File: src/rtl/fetch_packet_decoder_if.sv
// Fetch-window / decode / redirect bundle between fetch and the packet decoder.
// Stat ports exist only when FETCH_DECODER_STATS_EN is defined.
interface fetch_packet_decoder_if;
  logic [31:0] fetchoutput;
  logic [19:0] previous_programcounter;
  logic [2:0]  pcjumpenable;
  logic [8:0]  pcchange;
  logic [5:0]  pclocation;
  logic        flush;
  logic [31:0] dec_instr;
  logic        dec_valid;
  logic        dec_is32;
  logic        dec_illegal;
  logic        link_valid;
  logic [19:0] link_addr;
`ifdef FETCH_DECODER_STATS_EN
  logic [15:0] stat_issued;
  logic [15:0] stat_bubbles;
  logic [15:0] stat_redirects;

  modport master (
    output fetchoutput, previous_programcounter,
    input  pcjumpenable, pcchange, pclocation, flush,
    input  dec_instr, dec_valid, dec_is32, dec_illegal,
    input  link_valid, link_addr,
    input  stat_issued, stat_bubbles, stat_redirects
  );
  modport slave (
    input  fetchoutput, previous_programcounter,
    output pcjumpenable, pcchange, pclocation, flush,
    output dec_instr, dec_valid, dec_is32, dec_illegal,
    output link_valid, link_addr,
    output stat_issued, stat_bubbles, stat_redirects
  );
`else
  modport master (
    output fetchoutput, previous_programcounter,
    input  pcjumpenable, pcchange, pclocation, flush,
    input  dec_instr, dec_valid, dec_is32, dec_illegal,
    input  link_valid, link_addr
  );
  modport slave (
    input  fetchoutput, previous_programcounter,
    output pcjumpenable, pcchange, pclocation, flush,
    output dec_instr, dec_valid, dec_is32, dec_illegal,
    output link_valid, link_addr
  );
`endif
endinterface

File: src/rtl/fetch_packet_decoder.sv
// Decode-side consumer of the fetch window; issues instrs, drives redirects.
// Optional counters: define FETCH_DECODER_STATS_EN.
module fetch_packet_decoder #(
  parameter int REDIRECT_CYCLES = 2
) (
  input logic                    clock,
  input logic                    reset,
  fetch_packet_decoder_if.slave  fp
);

  typedef enum logic [1:0] {
    RUN,
    SKIP,
    REDIRECT
  } state_t;

  typedef struct packed {
    logic [2:0]  pje;
    logic [8:0]  chg;
    logic [5:0]  loc;
    logic        flush;
    logic [31:0] instr;
    logic        valid;
    logic        is32;
    logic        ill;
    logic        lv;
    logic [19:0] la;
  } out_t;

  localparam logic [2:0] CNT_INIT = 3'(REDIRECT_CYCLES - 1);

  state_t      state, state_nxt;
  logic [2:0]  cnt, cnt_nxt;
  out_t        q, d;

  logic [15:0] older, newer;
  logic [2:0]  op;
  logic        is_bubble, is_branch;
  logic        is_16, is_32, is_ill;

  assign older = fp.fetchoutput[31:16];
  assign newer = fp.fetchoutput[15:0];
  assign op    = older[12:10];

  // Exactly one of these five classes holds for any older word.
  assign is_bubble = (older[15:1] == 15'd0);
  assign is_branch = ~older[15] & (older[14:13] == 2'b10) & ~op[2];
  assign is_16     = ~older[15] & ~is_bubble & ~is_branch;
  assign is_32     = older[15] & newer[15];
  assign is_ill    = older[15] & ~newer[15];

  always_ff @(posedge clock or negedge reset) begin
    if (!reset) begin
      state <= RUN;
      cnt   <= '0;
      q     <= '0;
    end else begin
      state <= state_nxt;
      cnt   <= cnt_nxt;
      q     <= d;
    end
  end

  always_comb begin
    state_nxt = state;
    cnt_nxt   = cnt;
    d         = '0;
    d.pje     = q.pje;
    d.chg     = q.chg;
    d.loc     = q.loc;
    d.la      = q.la;
    unique case (state)
      RUN: begin
        unique case (1'b1)
          is_bubble: ;
          is_branch: begin
            d.valid   = 1'b1;
            d.instr   = {older, 16'h0000};
            d.flush   = 1'b1;
            state_nxt = REDIRECT;
            cnt_nxt   = CNT_INIT;
            unique case (op[1:0])
              2'b00: begin
                d.pje = 3'd1;
                d.chg = older[8:0];
                d.loc = '0;
              end
              2'b01: begin
                d.pje = 3'd4;
                d.chg = older[8:0];
                d.loc = '0;
              end
              2'b10: begin
                d.pje = 3'd2;
                d.chg = '0;
                d.loc = older[5:0];
              end
              2'b11: begin
                d.pje = 3'd3;
                d.chg = '0;
                d.loc = older[5:0];
              end
            endcase
            if (op[0]) begin
              d.lv = 1'b1;
              d.la = fp.previous_programcounter + 20'd1;
            end
          end
          is_16: begin
            d.valid = 1'b1;
            d.instr = {older, 16'h0000};
          end
          is_32: begin
            d.valid   = 1'b1;
            d.is32    = 1'b1;
            d.instr   = fp.fetchoutput;
            state_nxt = SKIP;
          end
          is_ill: d.ill = 1'b1;
        endcase
      end
      SKIP: state_nxt = RUN;
      REDIRECT: begin
        cnt_nxt = (cnt == 3'd0) ? 3'd0 : cnt - 3'd1;
        if (cnt == 3'd0) begin
          d.pje     = '0;
          d.chg     = '0;
          d.loc     = '0;
          state_nxt = RUN;
        end
      end
      default: state_nxt = RUN;
    endcase
  end

  assign fp.pcjumpenable = q.pje;
  assign fp.pcchange     = q.chg;
  assign fp.pclocation   = q.loc;
  assign fp.flush        = q.flush;
  assign fp.dec_instr    = q.instr;
  assign fp.dec_valid    = q.valid;
  assign fp.dec_is32     = q.is32;
  assign fp.dec_illegal  = q.ill;
  assign fp.link_valid   = q.lv;
  assign fp.link_addr    = q.la;

`ifdef FETCH_DECODER_STATS_EN
  logic [15:0] n_iss, n_bub, n_red;
  logic        bub_ev, red_ev;

  assign bub_ev = (state == RUN) & is_bubble;
  assign red_ev = (state == RUN) & is_branch;

  always_ff @(posedge clock or negedge reset) begin
    if (!reset) begin
      n_iss <= '0;
      n_bub <= '0;
      n_red <= '0;
    end else begin
      if (d.valid && n_iss != 16'hFFFF) n_iss <= n_iss + 16'd1;
      if (bub_ev && n_bub != 16'hFFFF) n_bub <= n_bub + 16'd1;
      if (red_ev && n_red != 16'hFFFF) n_red <= n_red + 16'd1;
    end
  end

  assign fp.stat_issued    = n_iss;
  assign fp.stat_bubbles   = n_bub;
  assign fp.stat_redirects = n_red;
`endif

endmodule
File: src/flat_wrapper.sv
// flat-port wrapper written by rule: the top's interface ports become plain ports
module fetch_packet_decoder_flat 
#(
  parameter int REDIRECT_CYCLES = 2
)
  (clock, reset, fp_fetchoutput, fp_previous_programcounter, fp_pcjumpenable, fp_pcchange, fp_pclocation, fp_flush, fp_dec_instr, fp_dec_valid, fp_dec_is32, fp_dec_illegal, fp_link_valid, fp_link_addr);
  fetch_packet_decoder_if fp_i ();
  input logic clock;
  input logic reset;
  input wire logic [$bits(fp_i.fetchoutput)-1:0] fp_fetchoutput;
  input wire logic [$bits(fp_i.previous_programcounter)-1:0] fp_previous_programcounter;
  output wire logic [$bits(fp_i.pcjumpenable)-1:0] fp_pcjumpenable;
  output wire logic [$bits(fp_i.pcchange)-1:0] fp_pcchange;
  output wire logic [$bits(fp_i.pclocation)-1:0] fp_pclocation;
  output wire logic [$bits(fp_i.flush)-1:0] fp_flush;
  output wire logic [$bits(fp_i.dec_instr)-1:0] fp_dec_instr;
  output wire logic [$bits(fp_i.dec_valid)-1:0] fp_dec_valid;
  output wire logic [$bits(fp_i.dec_is32)-1:0] fp_dec_is32;
  output wire logic [$bits(fp_i.dec_illegal)-1:0] fp_dec_illegal;
  output wire logic [$bits(fp_i.link_valid)-1:0] fp_link_valid;
  output wire logic [$bits(fp_i.link_addr)-1:0] fp_link_addr;
  assign fp_i.fetchoutput = fp_fetchoutput;
  assign fp_i.previous_programcounter = fp_previous_programcounter;
  assign fp_pcjumpenable = fp_i.pcjumpenable;
  assign fp_pcchange = fp_i.pcchange;
  assign fp_pclocation = fp_i.pclocation;
  assign fp_flush = fp_i.flush;
  assign fp_dec_instr = fp_i.dec_instr;
  assign fp_dec_valid = fp_i.dec_valid;
  assign fp_dec_is32 = fp_i.dec_is32;
  assign fp_dec_illegal = fp_i.dec_illegal;
  assign fp_link_valid = fp_i.link_valid;
  assign fp_link_addr = fp_i.link_addr;
  fetch_packet_decoder #(.REDIRECT_CYCLES(REDIRECT_CYCLES)) u_core (.clock(clock), .reset(reset), .fp(fp_i));
endmodule
File: config.mk
export PLATFORM = ihp-sg13g2
export DESIGN_NAME = fetch_packet_decoder_flat
export DESIGN_NICKNAME = d
export VERILOG_FILES = /design/src/rtl/fetch_packet_decoder_if.sv /design/src/rtl/fetch_packet_decoder.sv /design/src/flat_wrapper.sv
export SDC_FILE = /design/constraint.sdc
export NUM_CORES = 1
export LEC_CHECK = 0
export ABC_CLOCK_PERIOD_IN_PS = 2900
export BUFFER_PORTS_ARGS = -buffer_cell sg13g2_buf_2
export CELL_PAD_IN_SITES_DETAIL_PLACEMENT = 0
export CELL_PAD_IN_SITES_GLOBAL_PLACEMENT = 1
export CORE_MARGIN = 30
export CORE_UTILIZATION = 42
export DETAILED_ROUTE_END_ITERATION = 10
export GPL_TIMING_DRIVEN = 0
export PLACE_DENSITY = 0.95
export SLEW_MARGIN = 10
export SYNTH_ARGS = -nofsm -noshare
export SYNTH_HDL_FRONTEND = slang
export SYNTH_SLANG_ARGS = --single-unit
File: constraint.sdc
create_clock -name clock -period 2.9 [get_ports clock]
set_clock_uncertainty 0.15 [all_clocks]
set_input_delay 0.58 -clock clock [delete_from_list [all_inputs] [get_ports clock]]
set_output_delay 0.58 -clock clock [all_outputs]
set_load 0.02 [all_outputs]
# After elaboration in Yosys (flattened, before gate mapping)
# Cells that the tools add are included.
dict set report totals {
  in_bits 54
  out_inout_bits 75
  memories 0
  wordCells 76
  ram_bits 0
  ff_bits 80
  mem_bits_ro 0
  latchBits 0
}
dict set report classes {
  order_cmp 0
  bitwise 11
  n_reduce_logical 9
  n_mux 32
  eq_ne 10
  add_sub_neg 2
  div 0
  multipliers 0
  shifts 0
}
# operator n
set op_table {}
lappend op_table {{2-to-1 mux 33 bit} 4}
lappend op_table {{case mux 18 bit (4 select lines)} 1}
lappend op_table {{2-to-1 mux 21 bit} 3}
lappend op_table {{2-to-1 mux 57 bit} 1}
lappend op_table {{2-to-1 mux 19 bit} 2}
lappend op_table {{case mux 18 bit (2 select lines)} 1}
lappend op_table {{adder 20 x 1 -> 20 bit (second input constant)} 1}
lappend op_table {{2-to-1 mux 18 bit} 1}
lappend op_table {{zero test 15 bit} 1}
lappend op_table {{AND reduction 4 bit} 3}
lappend op_table {{2-to-1 mux 2 bit} 5}
lappend op_table {{2-to-1 mux 1 bit} 9}
lappend op_table {{2-to-1 mux 3 bit} 3}
lappend op_table {{equality test 2 bit (second input constant)} 4}
lappend op_table {{bitwise AND 1 bit} 6}
lappend op_table {{case mux 3 bit (2 select lines)} 1}
lappend op_table {{inverter 1 bit} 5}
lappend op_table {{zero test 2 bit} 2}
lappend op_table {{!= test 2 x 1 -> 1 bit (second input constant)} 2}
lappend op_table {{case mux 2 bit (2 select lines)} 1}
lappend op_table {{zero test 3 bit} 1}
lappend op_table {{!= test 3 x 1 -> 1 bit (second input constant)} 1}
lappend op_table {{!= test 3 x 2 -> 1 bit (second input constant)} 1}
lappend op_table {{AND reduction 3 bit} 1}
lappend op_table {{other kinds (4)} 4}

# Depth between registers and ports, before layout
# Gate-level depths: netlist (run 1).
dict set report depth {
  word_depth 9
  mapped_depth 7
  mapped_depth_nobuf 5
}

# Worst setup path after synthesis (run 1)
# OpenSTA, ideal clock, no wires.
dict set report synth_path {
  path_type {input-to-reg}
  startpoint {in fp_previous_programcounter[1]}
  endpoint {reg u_core.q (netlist bit u_core.fp.link_addr[18])}
  path_slack_ps 1274
  t_arrival_ps 1348
  n_path_buf 0
  setup_ps 128
  required_time_ps 2622
  cell_stages 5
  path_cell_list {nand4_1 nor4_2 nand4_1 xor2_1 o21ai_1}
}
dict set report synth_between {
  elab_chain_cells 1
}
# item line_no
set synth_lines {}
lappend synth_lines {{from (decl)} flat_wrapper.sv:11} ;# input wire logic [$bits(fp_i.previous_programcounter)-1:0] fp_previous_programcounter;
lappend synth_lines {{adder 20 x 1 -> 20 bit} fetch_packet_decoder.sv:106} ;# d.la = fp.previous_programcounter + 20'd1;
lappend synth_lines {{to (signal assigned)} fetch_packet_decoder.sv:56} ;# q <= '0;
lappend synth_lines {{to (signal assigned)} fetch_packet_decoder.sv:60} ;# q <= d;
lappend synth_lines {{to (decl)} fetch_packet_decoder.sv:34} ;# out_t q, d;
# No other way between the ends.
# A chain may end at the register's enable or synchronous reset.

==> summary.md, run 1 <==
| Metric | Value |
|---|---|
| Failing checks | fanout limit |
| GPL Wtd Cong | 0.524 |
| Site Rows | 31 |
| Final instance area | 7650 sq um |
| Clk sinks | 78 |
| Cts repair resizes | 0 |
| Sequential area share after synthesis | 64.6% |
| Mapped Area | 5920 sq um |
| Final setup fails | 0 |
| Worst path max stage delay | 0.24 ns |
| Hold Crit Class | reg -> reg |
| TritonCTS clock tree | built |
| Post-synth top area share | 64.6% |
| CTS root buffer | buf_4 |
| Layout fillers | 773 |
| Max_cap viols | 0 |
| First-pass GRT wire length | 21000 um |
| Multi-input gate area | 1950 sq um |
| Leakage power | 432 nW |
| Share of cells above drive strength 1 | 31.9% |
| CP Max Fanout | 8 |
| Core area | 13800 sq um |
| DR vias/cell | 5.73 |
| DRC viols | 0 |
| Clock Path Buffers | 2 |
| Final net count | 530 |
| Rel. slew slack | 87.4% |
| Final ANT Viol Nets | 0 |
| Setup WS post-layout | 1.20 ns |
| Arrival time worst endpoint | 1.77 ns |
| Largest net degree at the start of global routing | 17 |
| Overall routed net length | 14500 um |
| CTS hold repair buffers | 0 |
| Number of global-route vias before repair | 2840 |
| Cells after Synth | 306 |
| N_diodes | 0 |
| Grt total ovfl | 0 |
| Critical path cell sequence | buf_2 -> nor4_1 -> nand2_1 -> o21ai_1 -> nand3b_1 -> buf_2 -> buf_1 -> and2_1 |
| Syn Area/Cell | 19.3 sq um |
| Tapcells | 0 |
| Critical path class | in -> reg |
| Pwr/cell area | 381 nW/um^2 |
| CP bufs+invs | 3 |
| Worst-margin pin slew | 0.316 ns |
| Sum Neg Setup Slack | 0 ns |
| Unrepaired setup endpoints after global routing | no |
| Drt pass-1 iters | 4 |
| Sequential Area | 3820 sq um |
| CP Capture Type | flip-flop |
| Worst-Skew Late Latency | 0.33 ns |
| CTS Buf Count | 17 |
| Slowest cell on the critical path | nor4_1 |
| Final Max Tran Viols | 0 |
| Die Y | 179 um |
| Dpl hpwl | 12100 um |
| Initial Util | 42.8% |
| Dpl ws | 0.848 ns |
| Port Buffers | 128 |
| # IOs | 129 |
| Die Span X | 179 um |
| Synth area leaders | dfrbpq_1, nand2_1, o21ai_1, and2_1, xor2_1 |
| Max IR drop VDD | 8.70 mV |
| Clock slew at reported path FFs | 0.03 ns |
| #FFs+latches synth | 78 |
| Synth Net Count | 360 |
| Die Area | 31900 sq um |
| Max-fanout violation count | 1 |
| H-tree depth | 4 |
| Antenna violations before repair | 0 |
| Area growth from synthesis to layout | 29.3% |
| Critical path required time | 2.97 ns |
| GR Util All Layers | 6.16% |
| Final Hold Viols | 0 |
| Via count | 2726 |
| Top_reg_cell synth | dfrbpq_1 |
| Area post-placement | 7240 sq um |
| Iter 0 DRT Violations | 151 |
| Setup Fix Bufs, Post-CTS | 0 |
| Tcrit/Tclk final | 58.6% |
| Synth area leader | dfrbpq_1 |
| Final Critical Period | 1.70 ns |
| Max Clock Freq | 0.588 GHz |
| Avg WL per Cell | 30.4 um |
| Ys Warns | 1 |
| Most common cell on crit path | buf_2 |
| Status | complete, but fails checks |
| Startpoint class of the critical path | input port |
| Crit-path leading delay family | simple AND/OR/NAND/NOR gates |
| Netlist cell types | 24 |
==> registers in the layout, summed over array words and instances (netlist names), 2 cells and up <==
signal / flops
u_core.fp.pcchange: 9
u_core.fp.link_addr: 20
u_core.fp.dec_instr: 31
u_core.state: 2
u_core.fp.pcjumpenable: 3
u_core.cnt: 3
u_core.fp.pclocation: 6
==> cells in the mapped netlist (2+ instances only) <==
cell      instances
buf_2             3
nand2_1          64
nand4_1           8
nand3_1           7
nor4_1            5
dfrbpq_1         78
nor2_1            9
xor2_1           14
and3_1            2
and4_1            2
a21oi_1           3
a21o_1            2
nor3_2            3
buf_1            11
inv_1             8
xnor2_1           6
and2_1           34
o21ai_1          41
==> layer usage <==
metal   part of all wire (%)  GRT usage (%)  wire length (um)  vias up
Metal3                    39           8.49              5620       43
Metal4                   1.3              0               183        0
Metal5                     0              0                 0        -
Metal1                     -              -                 -     1418
Metal2                    60           17.1              8680     1265
==> power by group <==
part	switching (mW)	internal, mW
Sequential	0.0569	1.70
Clock	0.267	0.417
Combinational	0.290	0.183
Total	0.614	2.30
==> cells by family after synthesis <==
logic type                after synthesis  share of synthesized area, %
AOI/OAI and AO/OA                      46                          7.18
xor gates and xnor gates               20                          4.91
buffers and inverters                  22                          2.55
DFF                                    78                          64.6
muxes                                   1                         0.307
and+or+nand+nor                       139                          20.5
==> path summary, 6_finish.rpt <==
kind | startpoint | endpoint | slack (ns) | cells after the start
max | fp_fetchoutput[27] | u_core.fp.dec_instr[22] | 1.20 | 8
min | u_core.fp.link_addr[0] | u_core.fp.link_addr[0] | 0.13 | 2
max reg2reg | u_core.state[0] | u_core.fp.dec_instr[22] | 1.24 | 8
min reg2reg | u_core.fp.link_addr[0] | u_core.fp.link_addr[0] | 0.13 | 2
max in group asynchronous | reset | u_core.fp.dec_instr[8] | 1.37 | 5
min in group asynchronous | reset | u_core.fp.link_addr[18] | 0.43 | 2
==> worst register-to-register path: stages (launching register included) <==
cell	delay [ns]
dfrbpq_1	0.24
nor2_1	0.19
and3_1	0.16
buf_2	0.08
buf_1	0.15
nand3b_1	0.17
buf_2	0.11
buf_1	0.16
and2_1	0.13
==> layout make-up <==
type,count,share of cell area (%)
Sequential cell,78,50.0
Multi-Input combinational cell,206,25.4
Timing Repair Buffer,151,17.4
Clock buffer,17,5.12
Buffer,14,1.40
Inverter,8,0.569
Clock inverter,2,0.142
==> layout by cell type (no fill, tap or decap), drive strengths merged <==
cell type,instances
nand4,8
and4,2
nand3,7
nand2,64
xor2,14
a21oi,3
a21o,2
mux2,1
buf,182
and3,2
nor4,6
and2,34
dfrbpq,78
inv,10
nor3,4
nand3b,1
xnor2,6
nor2,9
o21ai,41
or3,1
nand2b,1
==> metrics by stage <==
stage | hold WS, ns | power (mW) | util (%) | cells
after floorplan | 0.127 | 2.00 | - | 306
after global routing | 0.145 | 3.03 | 55.3 | 476
after detailed placement | 0.125 | 2.25 | 52.4 | 457
after CTS | 0.135 | 2.94 | 55.3 | 476
after global placement | 0.121 | 2.23 | 51.2 | 434
final | 0.134 | 2.91 | 55.3 | 476
(Power assumes the default switching activity.)
==> run 2: changes to the inputs <==
--- a/config.mk
+++ b/config.mk
@@ -5,15 +5,16 @@
 export SDC_FILE = /design/constraint.sdc
 export NUM_CORES = 1
 export LEC_CHECK = 0
-export ABC_CLOCK_PERIOD_IN_PS = 2900
+export ABC_AREA = 1
+export ABC_CLOCK_PERIOD_IN_PS = 1500
 export BUFFER_PORTS_ARGS = -buffer_cell sg13g2_buf_2
 export CELL_PAD_IN_SITES_DETAIL_PLACEMENT = 0
 export CELL_PAD_IN_SITES_GLOBAL_PLACEMENT = 1
 export CORE_MARGIN = 30
-export CORE_UTILIZATION = 42
+export CORE_UTILIZATION = 35
 export DETAILED_ROUTE_END_ITERATION = 10
 export GPL_TIMING_DRIVEN = 0
-export PLACE_DENSITY = 0.95
+export PLACE_DENSITY = 0.87
 export SLEW_MARGIN = 10
 export SYNTH_ARGS = -nofsm -noshare
 export SYNTH_HDL_FRONTEND = slang
==> constraint.sdc (replaced) <==
create_clock -name clock -period 1.5 [get_ports clock]
set_clock_uncertainty 0.15 [all_clocks]
set_input_delay 0.3 -clock clock [delete_from_list [all_inputs] [get_ports clock]]
set_output_delay 0.3 -clock clock [all_outputs]
set_load 0.02 [all_outputs]
==> summary.md, run 2 <==
| Metric | Value |
|---|---|
| Status | complete, but fails checks |
| Failing checks | fanout limit |
| GR Util Metal4 | 0% (unchanged) |
| Clk sinks | 78 (unchanged) |
| Unrepaired setup endpoints after global routing | yes |
| Top_reg_cell synth | dfrbpq_1 |
| Max Clock Freq | 0.680 GHz |
| GPL Wtd Cong | 0.587 (+12%) |
| Largest net degree at the start of global routing | 17 (unchanged) |
| Critical path required time | 1.57 ns (-1.40 ns) |
| Pwr/cell area | 635 nW/um^2 (+67%) |
| Sequential area share after synthesis | 65.9% (+1.4 points) |
| Placed insts | 467 (+2.2%) |
| Sequential Area | 3820 sq um (unchanged) |
| Arrival time worst endpoint | 1.54 ns (-0.23 ns) |
| Mux contribution to synthesized area | 0% (-0.31 points) |
| Initial Util | 36.3% (-6.5 points) |
| Most common cell after layout, fill and taps aside | buf_2 |
| Die Y | 189 um (+5.6%) |
| Grt total ovfl | 0 (unchanged) |
| Dpl ws | -0.881 ns (-1.73 ns) |
| GR Util All Layers | 6.18% (+0.018 points) |
| Mapped Area | 5800 sq um (-2.1%) |
| Hold Crit Class | in -> reg |
| First-pass GRT wire length | 24000 um (+14%) |
| Cells after Synth | 316 (+3.3%) |
| Share of cells above drive strength 1 | 32.2% (+0.30 points) |
| Final Hold Viols | 0 (unchanged) |
| Max IR drop VDD | 9.59 mV (+10%) |
| Layout fillers | 891 (+15%) |
| Max_cap viols | 0 (unchanged) |
| Worst path max stage delay | 0.17 ns (-0.07 ns) |
| Core area | 16000 sq um (+16%) |
| Critical path class | in -> reg |
| DRC viols | 0 (unchanged) |
| Number of global-route vias before repair | 3079 (+8.4%) |
| Clock Path Buffers | 2 (unchanged) |
| Overall routed net length | 16500 um (+14%) |
| Tapcells | 0 (unchanged) |
| GR peak layer | Metal2 |
| Leakage power | 534 nW (+24%) |
| Post-synth top area share | 65.9% (+1.4 points) |
| Xor and xnor area share after synthesis | 2.25% (-2.7 points) |
| Avg WL per Cell | 30.3 um (-0.31%) |
| Non-filler cells, final | 543 (+14%) |
| CP Max Fanout | 7 (-1) |
| Most frequent cells in the layout | buf_2, dfrbpq_1, buf_1 |
| #FFs+latches synth | 78 (unchanged) |
| Synth area leader | dfrbpq_1 |
| Final setup fails | 0 (unchanged) |
| Metal2 usage | 16.4% (-0.76 points) |
| Max-fanout violation count | 1 (unchanged) |
| Multi-input gate area | 1710 sq um (-12%) |
| Setup WS post-layout | 0.0299 ns (-1.17 ns) |
| Worst-Skew Late Latency | 0.33 ns (about the same) |
| Post-synthesis compound-gate area fraction | 7.95% (+0.78 points) |
| Die Area | 35600 sq um (+11%) |
| # IOs | 129 (unchanged) |
| Iter 0 DRT Violations | 136 (-9.9%) |
| GR Layer Usage Metal3 | 9.15% (+0.66 points) |
| Area growth from synthesis to layout | 46.3% |
| Final Max Tran Viols | 0 (unchanged) |
| Final Critical Period | 1.47 ns |
| Final net count | 597 (+13%) |
| Tcrit/Tclk final | 98.0% |
| Synth area leaders | dfrbpq_1, nor2_1, o21ai_1, inv_1, a21oi_1 |
| Clock slew at reported path FFs | 0.03 ns (about the same) |
| Final ANT Viol Nets | 0 (unchanged) |
| Dpl hpwl | 12800 um (+5.4%) |
| Simple-Gate Fraction of Synth Area | 18.5% (-2.0 points) |
| Via count | 2958 (+8.5%) |
| Port Buffers | 128 (unchanged) |
| Ys Warns | 1 (unchanged) |
| N_diodes | 0 (unchanged) |
| Die Span X | 189 um (+5.6%) |
| TritonCTS clock tree | built |
| H-tree depth | 4 (unchanged) |
| Site Rows | 33 (+6.5%) |
| Most common cell in the netlist | dfrbpq_1 |
| Syn Area/Cell | 18.3 sq um (-5.2%) |
| Startpoint class of the critical path | input port |
| Antenna violations before repair | 0 (unchanged) |
| CTS Buf Count | 17 (unchanged) |
| Slowest cell on the critical path | nand4_1 |
| Critical path cell sequence | buf_16 -> nand3_1 -> nor3_2 -> nand4_1 -> nor3_2 -> nand4_1 -> nor3_2 -> buf_8 -> nand3_1 -> nand2b_1 -> nand3_1 -> nand2_1 |
| Synth Net Count | 370 (+2.8%) |
| CP Capture Type | flip-flop |
| Synth top cells by count | dfrbpq_1, inv_1, nor2_1 |
| Drt pass-1 iters | 4 (unchanged) |
| DR vias/cell | 5.45 (-4.9%) |
| Rel. slew slack | 90.0% (+2.6 points) |
| Largest family of logic cells by synthesized area | simple AND/OR/NAND/NOR gates |
| Worst-margin pin slew | 0.250 ns (-0.0658 ns) |
| CTS root buffer | buf_4 |
| Netlist cell types | 19 (-21%) |
| Max reg flops | 31 (unchanged) |
run 2: worst paths after layout:
kind | from | end | slack [ns] | cells after the start
max reg2reg | u_core.state[0] | u_core.fp.pclocation[2] | 0.11 | 10
max in group asynchronous | reset | u_core.fp.pclocation[2] | 0.34 | 5
min | fp_fetchoutput[18] | u_core.fp.dec_instr[18] | 0.02 | 3
min reg2reg | u_core.fp.pclocation[4] | u_core.fp.pclocation[4] | 0.14 | 2
min in group asynchronous | reset | u_core.fp.dec_instr[9] | 0.14 | 2
max | fp_previous_programcounter[0] | u_core.fp.link_addr[19] | 0.03 | 12
run 2: repair_timing:
action,4_1_cts,5_1_grt
gates resized for setup,24,13
hold endpoints to repair,33,1
endpoints found under the setup margin,45,39
pin swaps,13,15
hold buffers,31,1
setup buffers,26,5
run 2: layout make-up:
cell class,instances,area share (%)
buffer,9,1.03
clock buffer,17,4.62
clock inverter,2,0.128
inverter,41,2.68
multi-input combinational,185,20.1
sequential,78,45.1
timing repair buffer,211,26.3
run 2: metal layers:
layer | part of all wire (%) | wire (um)
Metal2 | 58 | 9540
Metal3 | 41 | 6750
Metal4 | 1.0 | 168
Metal5 | 0 | 0
run 2: cells by family (layout without fill, tap and decap cells):
kind of cell    count (synthesis)  in the layout
flops                          78             78
compound gates                 50             50
xor+xnor                        9              9
buf+inv                        53            280
simple gates                  126            126
run 2: power by group:
group          total [mW]  switching (mW)  internal (mW)
logic               0.817           0.459          0.358
clock network        1.34           0.531          0.807
registers            3.23          0.0791           3.15
total                5.38            1.07           4.31
run 2: critical path, delay by kind of cell:
kind                   cells  cell delay (ns)
AND/OR/NAND/NOR           10             1.08
buffers and inverters      2             0.17
run 2: per-stage QoR:
step / setup TNS [ns] / instance area (sq um) / power (mW) / hold WS, ns / utilization [%]
floorplan: -2.41 / 5800 / 3.58 / 0.118 / -
global placement: -32.08 / 6960 / 3.94 / 0.127 / 43.5
detailed placement: -26.82 / 7130 / 3.98 / 0.136 / 44.6
CTS: -0.0539 / 8360 / 5.41 / 0.000368 / 52.3
global route: -0.0996 / 8480 / 5.57 / 0.00333 / 53.0
finish: 0 / 8480 / 5.38 / 0.0173 / 53.0
==> run 3: changes to the inputs <==
==> constraint.sdc (replaced) <==
create_clock -name clock -period 1.5 [get_ports clock]
set_clock_uncertainty 0.15 [all_clocks]
set_input_delay 0.075 -clock clock [delete_from_list [all_inputs] [get_ports clock]]
set_output_delay 0.075 -clock clock [all_outputs]
set_load 0.02 [all_outputs]
==> summary.md, run 3 (synthesis gave the netlist of run 2 again) <==
| Metric | Value |
|---|---|
| Avg WL per Cell | 30.2 um (-0.33%) |
| CP Max Fanout | 7 (unchanged) |
| Multi-input gate area | 1710 sq um (+0.11%) |
| # IOs | 129 (unchanged) |
| Final ANT Viol Nets | 0 (unchanged) |
| Tcrit/Tclk final | 97.9% (-0.15 points) |
| Layout fillers | 885 (-0.67%) |
| Startpoint class of the critical path | input port |
| Design Power | 5.43 mW (+0.94%) |
| Final net count | 622 (+4.2%) |
| Hold_sp | fp_fetchoutput[30] |
| Worst-margin pin slew | 0.242 ns (-0.00828 ns) |
| Max IR drop VDD | 6.37 mV (-34%) |
| Antenna violations before repair | 0 (unchanged) |
| Hold Crit Class | in -> reg |
| Worst Hold Margin | 0.0333 ns (+0.0160 ns) |
| First-pass GRT wire length | 24700 um (+2.7%) |
| DR vias/cell | 5.32 (-2.4%) |
| Overall routed net length | 17200 um (+4.3%) |
| Unrepaired setup endpoints after global routing | no |
| Share of cells above drive strength 1 | 31.0% (-1.2 points) |
| Leakage power | 513 nW (-4.0%) |
| Final Max Tran Viols | 0 (unchanged) |
| GR Util All Layers | 6.36% (+0.18 points) |
| N_diodes | 0 (unchanged) |
| DRC viols | 0 (unchanged) |
| Initial Util | 36.3% (unchanged) |
| Worst path max stage delay | 0.35 ns (+0.18 ns) |
| Sum Neg Setup Slack | 0 ns (unchanged) |
| Final Hold Viols | 0 (unchanged) |
| Die Span X | 189 um (unchanged) |
| Max Clock Freq | 0.681 GHz (+0.15%) |
| Clock Path Buffers | 2 (unchanged) |
| Final setup fails | 0 (unchanged) |
| Setup WS post-layout | 0.0321 ns (+0.00220 ns) |
| Rel. slew slack | 90.4% (+0.33 points) |
| Die Area | 35600 sq um (unchanged) |
| Iter 0 DRT Violations | 102 (-25%) |
| Port Buffers | 128 (unchanged) |
| Largest net degree at the start of global routing | 17 (unchanged) |
| GPL Wtd Cong | 0.573 (-2.3%) |
| Tapcells | 0 (unchanged) |
| Reg2reg setup slack | 0.12 ns (about the same) |
| CTS Buf Count | 17 (unchanged) |
| Status | complete, but fails checks |
| Hold path depth | 6 (+3) |
| Die Y | 189 um (unchanged) |
| FF-to-FF End | u_core.fp.pclocation[5] |
| Clock slew at reported path FFs | 0.03 ns (about the same) |
| R2r worst-path depth | 10 (unchanged) |
| Core area | 16000 sq um (unchanged) |
| Reg-to-reg startpoint | u_core.state[0] |
| Most frequent cells in the layout | buf_2, dfrbpq_1, dlygate4sd3_1 |
| Failing checks | fanout limit |
| Clk sinks | 78 (unchanged) |
| Critical path cell sequence | dlygate4sd3_1 -> buf_2 -> nand4_1 -> nor3_2 -> nand4_1 -> buf_2 -> nor3_2 -> buf_8 -> nand3_1 -> buf_1 -> nand3_1 -> o21ai_1 |
| Final Util | 55.6% (+2.5 points) |
| Critical path class | in -> reg |
| Final Critical Period | 1.47 ns (-0.00220 ns) |
| Arrival time worst endpoint | 1.53 ns (about the same) |
| Sequential Area | 3820 sq um (unchanged) |
| Grt total ovfl | 0 (unchanged) |
| Area post-placement | 7120 sq um (about the same) |
| Max reg flops | 31 (unchanged) |
| Dpl ws | -0.715 ns (+0.166 ns) |
| Via count | 3020 (+2.1%) |
| CTS root buffer | buf_4 |
| CP Capture Type | flip-flop |
| Most common cell after layout, fill and taps aside | buf_2 |
| Max-fanout violation count | 1 (unchanged) |
| Number of global-route vias before repair | 3224 (+4.7%) |
| Worst-Skew Late Latency | 0.33 ns (about the same) |
| TritonCTS clock tree | built |
| Pwr/cell area | 612 nW/um^2 (-3.7%) |
| Area growth from synthesis to layout | 53.3% |
| H-tree depth | 4 (unchanged) |
| Critical path required time | 1.56 ns (about the same) |
| Non-filler cells, final | 568 (+4.6%) |
| Site Rows | 33 (unchanged) |
| Drt pass-1 iters | 4 (unchanged) |
| Dpl hpwl | 12900 um (+0.94%) |
| Placed insts | 467 (unchanged) |
| Max_cap viols | 0 (unchanged) |
| Min-Delay Endpoint | u_core.cnt[0] |
| Slowest cell on the critical path | dlygate4sd3_1 |
| Final instance area | 8880 sq um (+4.8%) |
==> run 3: changes by cell type in the layout (fill, tap and decap cells not counted), moves of 3 or more <==
cell / previous run / this run
buf_1: 45 / 32
buf_4: 9 / 6
buf_2: 129 / 137
dlygate4sd3_1: 32 / 69
==> run 3: how the worst max path moves through the flow <==
stage	startpoint	end	slack, ns
after CTS	fp_previous_programcounter[1]	u_core.fp.link_addr[19]	-0.0007
after floorplan	fp_previous_programcounter[1]	u_core.fp.link_addr[19]	-0.19
final	fp_previous_programcounter[5]	u_core.fp.link_addr[18]	0.03
after global placement	fp_previous_programcounter[0]	u_core.fp.link_addr[18]	-0.57
after detailed placement	fp_previous_programcounter[0]	u_core.fp.link_addr[19]	-0.72
after global routing	fp_previous_programcounter[6]	u_core.fp.link_addr[19]	0.001
==> run 3: timing repair <==
| action | CTS | global route |
|---|---|---|
| pin swaps | 7 | 7 |
| resized for setup | 13 | 19 |
| setup buffers | 7 | 6 |
| hold buffers | 67 | 2 |
| endpoints found under the setup margin | 42 | 41 |
| endpoints found under the hold margin | 78 | 3 |
==> run 3: cell type report <==
type                       instances  area share (%)
sequential                        78            43.0
timing repair buffer             233            29.5
multi-input combinational        185            19.2
clock buffer                      17            4.41
inverter                          41            2.57
buffer                            12            1.14
clock inverter                     2           0.123
==> run 3: worst max-delay path, delay by kind of cell <==
family	cells	cell delay, ns
AO/OA/AOI/OAI	1	0.04
AND/OR/NAND/NOR	6	0.63
buffers and inverters	5	0.76
==> run 3: report_power, final <==
group / switching [mW] / total, mW / internal, mW
registers: 0.0798 / 3.23 / 3.15
logic: 0.472 / 0.864 / 0.392
clock network: 0.534 / 1.34 / 0.807
==> run 3: per-layer routing <==
metal   track usage, %  part of all wire [%]  vias up  wire length, um
Metal3            10.7                    46       45             7960
Metal2            15.2                    53     1396             9030
Metal1               -                     -     1579                -
Metal4               0                  0.98        0              168
Metal5               0                     0        -                0
